**src/rtl/stack_pkg.sv**
```systemverilog
// Shared definitions for the stack_ring_param stack core.
//   stack_cmd_t : 2-bit command encoding (NOP/PUSH/POP/GET)
//   idx_w()     : width of a slot pointer / GET index for a given depth
//   cnt_w()     : width of an occupancy counter able to hold 0..depth
package stack_pkg;

  typedef enum logic [1:0] {
    CMD_NOP  = 2'b00,
    CMD_PUSH = 2'b01,
    CMD_POP  = 2'b10,
    CMD_GET  = 2'b11
  } stack_cmd_t;

  function automatic int unsigned idx_w(input int unsigned depth);
    return (depth < 2) ? 1 : $clog2(depth);
  endfunction

  function automatic int unsigned cnt_w(input int unsigned depth);
    return $clog2(depth + 1);
  endfunction

endpackage

```
**src/rtl/ring_index_step.sv**
```systemverilog
// Modulo-DEPTH pointer step: result = (ptr +/- offset) mod DEPTH.
//   ptr    : current pointer, expected in 0..DEPTH-1
//   offset : step size; values >= DEPTH are folded once
//   dir    : 0 = add, 1 = subtract
//   result : wrapped pointer, always in 0..DEPTH-1
// DEPTH need not be a power of two, so the wrap is an explicit compare
// and correct rather than a bit truncation.
module ring_index_step
  import stack_pkg::*;
#(
  parameter  int unsigned DEPTH = 5,
  localparam int unsigned PW    = idx_w(DEPTH)
) (
  input  logic [PW-1:0] ptr,
  input  logic [PW-1:0] offset,
  input  logic          dir,
  output logic [PW-1:0] result
);

  localparam logic [PW:0] DEPTH_X = (PW+1)'(DEPTH);

  logic [PW:0] ptr_x;
  logic [PW:0] off_x;
  logic [PW:0] sum_x;

  always_comb begin
    ptr_x = {1'b0, ptr};
    off_x = {1'b0, offset};
    // An index field wider than the ring can exceed DEPTH-1; one fold is
    // enough because 2^PW < 2*DEPTH.
    if (off_x >= DEPTH_X) begin
      off_x = off_x - DEPTH_X;
    end
    if (!dir) begin
      sum_x = ptr_x + off_x;
      if (sum_x >= DEPTH_X) begin
        sum_x = sum_x - DEPTH_X;
      end
    end else begin
      if (ptr_x >= off_x) begin
        sum_x = ptr_x - off_x;
      end else begin
        sum_x = ptr_x + DEPTH_X - off_x;
      end
    end
    result = sum_x[PW-1:0];
  end

endmodule

```
**src/rtl/stack_ring_param.sv**
```systemverilog
// Parametrised circular LIFO stack with valid/ready command port and a
// registered, back-pressurable read port.
//   CLK, RESET           : clock (rising edge), synchronous active-low reset
//   CMD, CMD_VALID       : command (NOP/PUSH/POP/GET) and its valid
//   CMD_READY            : command accepted at the edge when valid && ready
//   INDEX                : GET depth, 0 = top of stack
//   I_DATA               : PUSH data
//   O_DATA, O_VALID      : POP/GET result register and its valid
//   O_READY              : consumer takes O_DATA when O_VALID && O_READY
//   ERR                  : one-cycle pulse for each rejected command
//   COUNT, FULL, EMPTY   : occupancy status
// OVERWRITE=1 lets a PUSH on a full stack replace the oldest entry (the
// slot TOP points at); OVERWRITE=0 rejects it.
module stack_ring_param
  import stack_pkg::*;
#(
  parameter  int unsigned WIDTH     = 4,
  parameter  int unsigned DEPTH     = 5,
  parameter  bit          OVERWRITE = 1'b1,
  localparam int unsigned IW        = idx_w(DEPTH),
  localparam int unsigned CW        = cnt_w(DEPTH)
) (
  input  logic             CLK,
  input  logic             RESET,
  input  logic [1:0]       CMD,
  input  logic             CMD_VALID,
  output logic             CMD_READY,
  input  logic [IW-1:0]    INDEX,
  input  logic [WIDTH-1:0] I_DATA,
  output logic [WIDTH-1:0] O_DATA,
  output logic             O_VALID,
  input  logic             O_READY,
  output logic             ERR,
  output logic [CW-1:0]    COUNT,
  output logic             FULL,
  output logic             EMPTY
);

  localparam logic [CW-1:0] DEPTH_C = CW'(DEPTH);
  localparam logic [IW-1:0] ONE_I   = IW'(1);

  logic [WIDTH-1:0] mem [DEPTH];
  logic [IW-1:0]    top;
  logic [CW-1:0]    count;

  logic [IW-1:0]    top_inc;
  logic [IW-1:0]    top_dec;
  logic [IW-1:0]    rd_addr;

  stack_cmd_t       cmd;
  logic             accept;
  logic             mem_we;
  logic             load;
  logic             reject;
  logic [IW-1:0]    load_addr;
  logic [IW-1:0]    top_nxt;
  logic [CW-1:0]    count_nxt;

  assign cmd       = stack_cmd_t'(CMD);
  assign CMD_READY = !O_VALID || O_READY;
  assign accept    = CMD_VALID && CMD_READY;
  assign COUNT     = count;
  assign FULL      = (count == DEPTH_C);
  assign EMPTY     = (count == '0);

  ring_index_step #(.DEPTH(DEPTH)) u_top_inc (
    .ptr    (top),
    .offset (ONE_I),
    .dir    (1'b0),
    .result (top_inc)
  );

  ring_index_step #(.DEPTH(DEPTH)) u_top_dec (
    .ptr    (top),
    .offset (ONE_I),
    .dir    (1'b1),
    .result (top_dec)
  );

  // GET address TOP-1-INDEX, built from the already-wrapped TOP-1 so the
  // offset never needs an extra bit for INDEX+1.
  ring_index_step #(.DEPTH(DEPTH)) u_rd_addr (
    .ptr    (top_dec),
    .offset (INDEX),
    .dir    (1'b1),
    .result (rd_addr)
  );

  always_comb begin
    mem_we    = 1'b0;
    load      = 1'b0;
    reject    = 1'b0;
    load_addr = top_dec;
    top_nxt   = top;
    count_nxt = count;
    if (accept) begin
      unique case (cmd)
        CMD_PUSH: begin
          if (!FULL || OVERWRITE) begin
            mem_we  = 1'b1;
            top_nxt = top_inc;
            if (!FULL) begin
              count_nxt = count + CW'(1);
            end
          end else begin
            reject = 1'b1;
          end
        end
        CMD_POP: begin
          if (!EMPTY) begin
            load      = 1'b1;
            load_addr = top_dec;
            top_nxt   = top_dec;
            count_nxt = count - CW'(1);
          end else begin
            reject = 1'b1;
          end
        end
        CMD_GET: begin
          if (32'(INDEX) < 32'(count)) begin
            load      = 1'b1;
            load_addr = rd_addr;
          end else begin
            reject = 1'b1;
          end
        end
        default: begin
        end
      endcase
    end
  end

  always_ff @(posedge CLK) begin
    if (!RESET) begin
      top     <= '0;
      count   <= '0;
      O_VALID <= 1'b0;
      O_DATA  <= '0;
      ERR     <= 1'b0;
      for (int unsigned i = 0; i < DEPTH; i++) begin
        mem[i] <= '0;
      end
    end else begin
      top   <= top_nxt;
      count <= count_nxt;
      ERR   <= reject;
      if (mem_we) begin
        mem[top] <= I_DATA;
      end
      // A new result replaces the old one in the same cycle it is taken,
      // so back-to-back POP/GET produce no bubble.
      if (load) begin
        O_DATA  <= mem[load_addr];
        O_VALID <= 1'b1;
      end else if (O_VALID && O_READY) begin
        O_VALID <= 1'b0;
      end
    end
  end

endmodule

```
**config.mk**
```make
export PLATFORM = asap7
export DESIGN_NAME = stack_ring_param
export DESIGN_NICKNAME = d
export VERILOG_FILES = /design/src/rtl/stack_pkg.sv /design/src/rtl/ring_index_step.sv /design/src/rtl/stack_ring_param.sv
export SDC_FILE = /design/constraint.sdc
export NUM_CORES = 1
export LEC_CHECK = 0
export ABC_AREA = 1
export BUFFER_PORTS_ARGS = -buffer_cell BUFx2_ASAP7_75t_R
export CAP_MARGIN = 5
export CELL_PAD_IN_SITES_DETAIL_PLACEMENT = 1
export CELL_PAD_IN_SITES_GLOBAL_PLACEMENT = 2
export CORE_MARGIN = 1.2
export CORE_UTILIZATION = 43
export CORNER = BC
export CTS_CLUSTER_DIAMETER = 8
export CTS_CLUSTER_SIZE = 14
export DETAILED_ROUTE_END_ITERATION = 7
export PLACE_DENSITY = 0.9
export SLEW_MARGIN = 40
export SYNTH_ARGS = -nofsm -noshare
export SYNTH_HDL_FRONTEND = slang
export SYNTH_HIERARCHICAL = 1
export SYNTH_MINIMUM_KEEP_SIZE = 0
export SYNTH_SLANG_ARGS = --single-unit
```
**constraint.sdc**
```tcl
# times in ps, capacitances in fF
create_clock -name CLK -period 1045 [get_ports CLK]
set_clock_uncertainty 10 [all_clocks]
set_input_delay 104.5 -clock CLK [delete_from_list [all_inputs] [get_ports CLK]]
set_output_delay 104.5 -clock CLK [all_outputs]
set_load 2 [all_outputs]
```
==> out/summary.txt, run 1 <==
status -> finished clean
IO buf count -> 24
Pwr per Cell Area -> 3620 mW/mm²
post-synth top area cell -> DFFHQNx1
Buf/Inv on CP -> 6
Yosys reg bits -> 44
ANT nets after route -> 0
Mapped Area -> 53.9 µm²
Worst path most repeated cell -> INVx1
register area share after synthesis -> 0.238
post-CTS setup buffer count -> 0
Resize count post-CTS -> 0
1st-iter DRT viols -> 45
Reg power frac -> 0.324
HP Class -> reg -> reg
post-synth top area share -> 0.238
gr usage total -> 0.0727
Wirelength per Cell -> 1.83 µm
Starting Density -> 0.449
crit-path cells -> INVx1, FAx1, INVx1, FAx1, NOR2x1, AOI21x1, XOR2x1, INVx1, NAND2x2, FAx1, INVx1, FAx1, INVx1, AO21x1, OAI22x1, NAND2x1, OAI21x1, INVx4, AOI21x1, AOI21x1, AOI21x1
clock network fraction of total power -> 0.238
Num CTS Buffers -> 5
Critical Path RT -> 1078 ps
Placer Congestion -> 0.548
vias per cell -> 6.61
Vias -> 3834
max-cap viol count -> 0
Mapped Cells -> 458
RSZ-0062 raised after global routing -> false
drt total wl -> 1.06 mm
Finished Layout Cells -> 580
final setup vio count -> 0
switching part of the total -> 0.415
ratio of cells with drive above 1 in the final layout -> 0.194
H-tree depth -> 2
Pint -> 0.124 mW
detailed placement HPWL -> 864 µm
Bufs on Longest Clock Path -> 2
worst skew pair latency -> 45 ps
Ant. Diodes -> 0
final critical-path required period -> 492 ps
slowest stage delay, CP -> 52 ps
CP Data Arrival Time -> 525 ps
P&R area growth vs syn -> 8.14%
CP Max Fanout -> 11
startpoint types -> register
ranking of synthesized cells by area -> DFFHQNx1 24%, AOI21x1 11%, AO21x1 8.4%, OAI21x1 6.1%, INVx1 6.0%
drt pass-1 iters -> 4
Psw -> 0.0876 mW
CP delay by family, top -> buffers and inverters
Slew HR -> 0.602
die height -> 13.6 µm
Setup TNS Final -> 0 ps
die outline width -> 13.6 µm
Lkg Pwr -> 34.7 nW
Area after DPL -> 57.2 µm²
Die ar. -> 185 µm²
crit path kind -> reg -> reg
CP Capture Type -> register
Max Transition Viols Final -> 0
clock-pin slew on the worst setup and hold paths -> 22 ps
fin area -> 58.3 µm²
number of global-route vias before repair -> 3731
synth unique cells -> 31
cts hold-fix bufs -> 0
fin nets -> 524
Row Count -> 40
Fin. Hold Viols -> 0
Ys Warns -> 35
first-pass GRT wire length -> 1.74 mm
Peak VDD IR -> 1.48 mV
crit share post-route -> 0.471
largest net degree at the start of global routing -> 17
root buf cell -> BUFx4
Placed Instances -> 572
fmax -> 2030 MHz
GR Overflow Total -> 0
Worst Max-Slew Pin Slew -> 128 ps
syn avg cell area -> 0.118 µm²
CORE AREA -> 120 µm²
IO Count -> 25
TritonCTS clock tree -> built
Comb pwr share -> 0.439
CP max stage cell -> DFFHQNx1
DRC -> 0
Clock Sinks -> 44
-- synthesized netlist by cell type --
cell type,number
NAND2x2,7
OR2x2,1
AND3x1,19
AO32x1,21
BUFx6f,11
INVx1,74
BUFx2,5
NAND2x1,24
XOR2x1,3
NAND3x1,7
INVx2,14
AO21x2,1
NOR2x2,7
AOI21x1,52
OA21x2,13
AND2x2,10
INVx4,1
AO21x1,52
TIEHIx1,1
AOI211x1,3
OAI21x1,28
XOR2x2,2
AND2x4,3
OA211x2,1
DFFHQNx1,44
NAND3x2,5
NOR2x1,31
OAI22x1,4
FAx1,12
AOI22x1,1
TIELOx1,1
-- tightest hold or removal path, cell delays in order, from the launching register on --
cell,delay (ps)
DFFHQNx1,40
INVx1,6
AO32x1,13
-- power groups by stage --
stage          clock, mW  sequential, mW  combinational, mW
2_1_floorplan          0          0.0703             0.0869
3_3_place_gp           0          0.0710             0.0915
3_5_place_dp           0          0.0710             0.0926
4_1_cts           0.0504          0.0684             0.0927
5_1_grt           0.0521          0.0686             0.0974
6_report          0.0502          0.0684             0.0927
-- cell type report --
| type | instances | area (µm²) |
|---|---|---|
| well taps | 80 | 2.33 |
| inverters | 89 | 4.14 |
| flip-flops and latches | 44 | 12.8 |
| fillers | 867 | 61.8 |
| repair buffers | 24 | 1.75 |
| clock buffers | 6 | 0.948 |
| multi-input cells | 307 | 34.9 |
| tie cells | 28 | 1.22 |
| clock inverters | 2 | 0.190 |
-- metrics by stage --
step,hold slack [ps],utilization,setup WS (ps),power [mW]
floorplan,32.9,-,583,0.157
global placement,33.6,0.476,561,0.162
finish,34.6,0.486,553,0.211
CTS,34.4,0.486,556,0.211
global route,37.0,0.486,531,0.218
detailed placement,33.9,0.476,550,0.164
-- path summary, 6_finish.rpt --
check,start,endpoint,slack (ps),cells past startpoint
worst max register to register,top[1],O_DATA[0],553,21
worst max-delay path,top[1],O_DATA[0],553,21
worst min-delay path,mem[1][3],mem[1][3],35,2
worst min register to register,mem[1][3],mem[1][3],35,2
-- sequential cells by signal (all words and copies together) (netlist names) --
register / cells
top: 3
O_DATA: 4
ERR: 1
COUNT: 3
O_VALID: 1
mem: 32
-- cell families (layout without fill, tap and decap cells) --
group	after synthesis	count (layout)	share of synthesized area
other cells	2	28	0.00162
flops	44	44	0.238
compound gates	176	176	0.355
fa+ha+maj	12	12	0.0454
simple gates	114	114	0.232
buf+inv	105	121	0.113
xor+xnor	5	5	0.0157
-- cells in the final DEF, fill, tap and decap left out --
cell type	instances
AND2x2	10
AND2x4	3
AND3x1	19
AO21x1	52
AO21x2	1
AO32x1	21
AOI211x1	3
AOI21x1	52
AOI22x1	1
BUFx2	24
BUFx24	1
BUFx4	5
DFFHQNx1	44
FAx1	12
INVx1	74
INVx2	14
INVx3	1
INVx4	1
INVx6	1
NAND2x1	24
NAND2x2	7
NAND3x1	7
NAND3x2	5
NOR2x1	31
NOR2x2	7
OA211x2	1
OA21x2	13
OAI21x1	28
OAI22x1	4
OR2x2	1
TIEHIx1	12
TIELOx1	16
XOR2x1	3
XOR2x2	2
-- per-layer routing --
layer	wire, µm	GRT usage
M2	431	0.161
M3	559	0.159
M4	56	0.0162
M5	15	0.0136
M6	0	0
M7	0	0
No activity file was read; power rests on OpenSTA's default activity.
==> run 2, diff against run 1 <==
CORE_UTILIZATION = 36   (was 43)
PLACE_DENSITY = 0.8   (was 0.9)
clock period = 403 ps   (was 1045 ps; I/O delays follow)
==> out/summary.txt, run 2 (same netlist as run 1, synthesis figures left out) <==
status -> finished clean
TritonCTS clock tree -> built
Worst Max-Slew Pin Slew -> 123 ps
clock-pin slew on the worst setup and hold paths -> 21 ps
root buf cell -> BUFx4
Psw -> 0.234 mW
largest net degree at the start of global routing -> 17
crit-path cells -> INVx2, INVx2, NAND2x2, FAx1, INVx1, FAx1, NOR2x1, AOI21x1, XOR2x1, INVx2, NAND2x2, FAx1, INVx1, FAx1, NOR2x1, AOI21x1, XOR2x1, INVx2, NAND3x2, AOI21x1, NOR2x1, AOI21x1, AOI21x1, AOI21x1
ANT nets after route -> 0
Starting Density -> 0.374
Clock Sinks -> 44
die height -> 14.6 µm
drt pass-1 iters -> 3
CP max stage cell -> DFFHQNx1
Vias -> 3924
Pwr per Cell Area -> 9000 mW/mm²
max-cap viol count -> 0
Lkg Pwr -> 36.3 nW
most frequent cells in the layout -> 69 x INVx1, 52 x AO21x1, 52 x AOI21x1
H-tree depth -> 2
Fin. Hold Viols -> 0
WL M3 -> 581 µm
Die ar. -> 214 µm²
Reg power frac -> 0.326
Ant. Diodes -> 0
worst skew pair latency -> 44 ps
die outline width -> 14.6 µm
gr usage total -> 0.0661
detailed placement HPWL -> 890 µm
GR Overflow Total -> 0
Critical Path RT -> 428 ps
IO buf count -> 24
Placer Congestion -> 0.517
CP Data Arrival Time -> 420 ps
crit path kind -> reg -> reg
RSZ-0062 raised after global routing -> true
highest metal used -> M5
Comb pwr share -> 0.488
Slew HR -> 0.617
Num CTS Buffers -> 5
Wirelength per Cell -> 1.86 µm
vias per cell -> 6.44
Setup TNS Final -> 0 ps
largest register by flop count -> mem
crit share post-route -> 0.980
DRC -> 0
Bufs on Longest Clock Path -> 2
fin area -> 60.4 µm²
ratio of cells with drive above 1 in the final layout -> 0.236
Placed Instances -> 595
final critical-path required period -> 395 ps
HP Class -> in -> reg
1st-iter DRT viols -> 33
switching part of the total -> 0.431
Max Transition Viols Final -> 0
number of global-route vias before repair -> 3772
CP Max Fanout -> 8
Hold Slack -> 5.68 ps
M2 wire length -> 480 µm
IO Count -> 25
total power -> 0.543 mW
Area after DPL -> 58.8 µm²
M4 WL -> 60 µm
fmax -> 2530 MHz
fin nets -> 545
Pint -> 0.309 mW
P&R area growth vs syn -> 11.9%
commonest non-fill, non-tap cell in the layout -> INVx1
fillers -> 971
startpoint types -> register
Peak VDD IR -> 2.26 mV
final setup vio count -> 0
max reg flops -> 32
CORE AREA -> 144 µm²
cts hold-fix bufs -> 0
drt total wl -> 1.13 mm
Finished Layout Cells -> 609
clock network fraction of total power -> 0.186
Row Count -> 44
top flop regs -> mem: 32 flops, O_DATA: 4 flops
slowest stage delay, CP -> 44 ps
CP Capture Type -> register
first-pass GRT wire length -> 1.82 mm
Worst path most repeated cell -> AOI21x1
[run 2: cell types whose count changed in the layout (fill, tap and decap cells not counted), sizes merged]
cell   previous run  this run
BUF              30        50
NAND3            12        13
[run 2: final timing paths]
| path | depth (start not counted) | end | start | slack, ps |
|---|---|---|---|---|
| max reg2reg | 24 | O_DATA[1] | top[0] | 8 |
| min reg2reg | 2 | mem[0][1] | mem[0][1] | 34 |
| min | 2 | COUNT[2] | RESET | 6 |
| max | 24 | O_DATA[1] | top[0] | 8 |
[run 2: worst max-delay path: cells and delay by family (launching register included)]
kind / cells / cell delay (ps)
adders and majority gates: 4 / 75
AOI/OAI and AO/OA: 6 / 69
DFF: 1 / 44
xor gates and xnor gates: 2 / 44
and+or+nand+nor: 6 / 73
buffers and inverters: 6 / 69
[run 2: per-layer routing]
| metal | global-route usage | up-vias |
|---|---|---|
| M1 | - | 1590 |
| M2 | 0.152 | 2201 |
| M3 | 0.140 | 121 |
| M4 | 0.0161 | 12 |
| M5 | 0.00967 | 0 |
| M6 | 0 | 0 |
| M7 | 0 | - |
[run 2: stage by stage]
stage,utilization,setup slack [ps]
2_1_floorplan,-,-36.0
5_1_grt,0.418,-8.34
3_5_place_dp,0.407,-16.3
4_1_cts,0.416,0.865
6_report,0.418,7.88
3_3_place_gp,0.407,-6.74
[run 2: cell type report]
class | count | area (µm²) | share of cell area
multi-input cells | 308 | 35.2 | 0.583
inverters | 89 | 4.23 | 0.0700
clock inverters | 2 | 0.175 | 0.00290
flip-flops and latches | 44 | 12.8 | 0.213
well taps | 88 | 2.57 | 0.0425
tie cells | 28 | 1.22 | 0.0203
repair buffers | 44 | 3.50 | 0.0580
clock buffers | 6 | 0.627 | 0.0104
[run 2: power by group through the flow]
stage                     registers [mW]  clock network, mW  logic [mW]
after floorplan                    0.182                  0       0.226
after global placement             0.184                  0       0.253
after detailed placement           0.184                  0       0.256
after CTS                          0.177              0.102       0.260
after global routing               0.178              0.107       0.278
final                              0.177              0.101       0.265
[run 2: timing repair]
item                                    4_1_cts  5_1_grt
resized for setup                             1        1
pin swaps                                     3        5
cloned                                        1        0
setup buffers                                 1        4
endpoints found under the setup margin        4        4
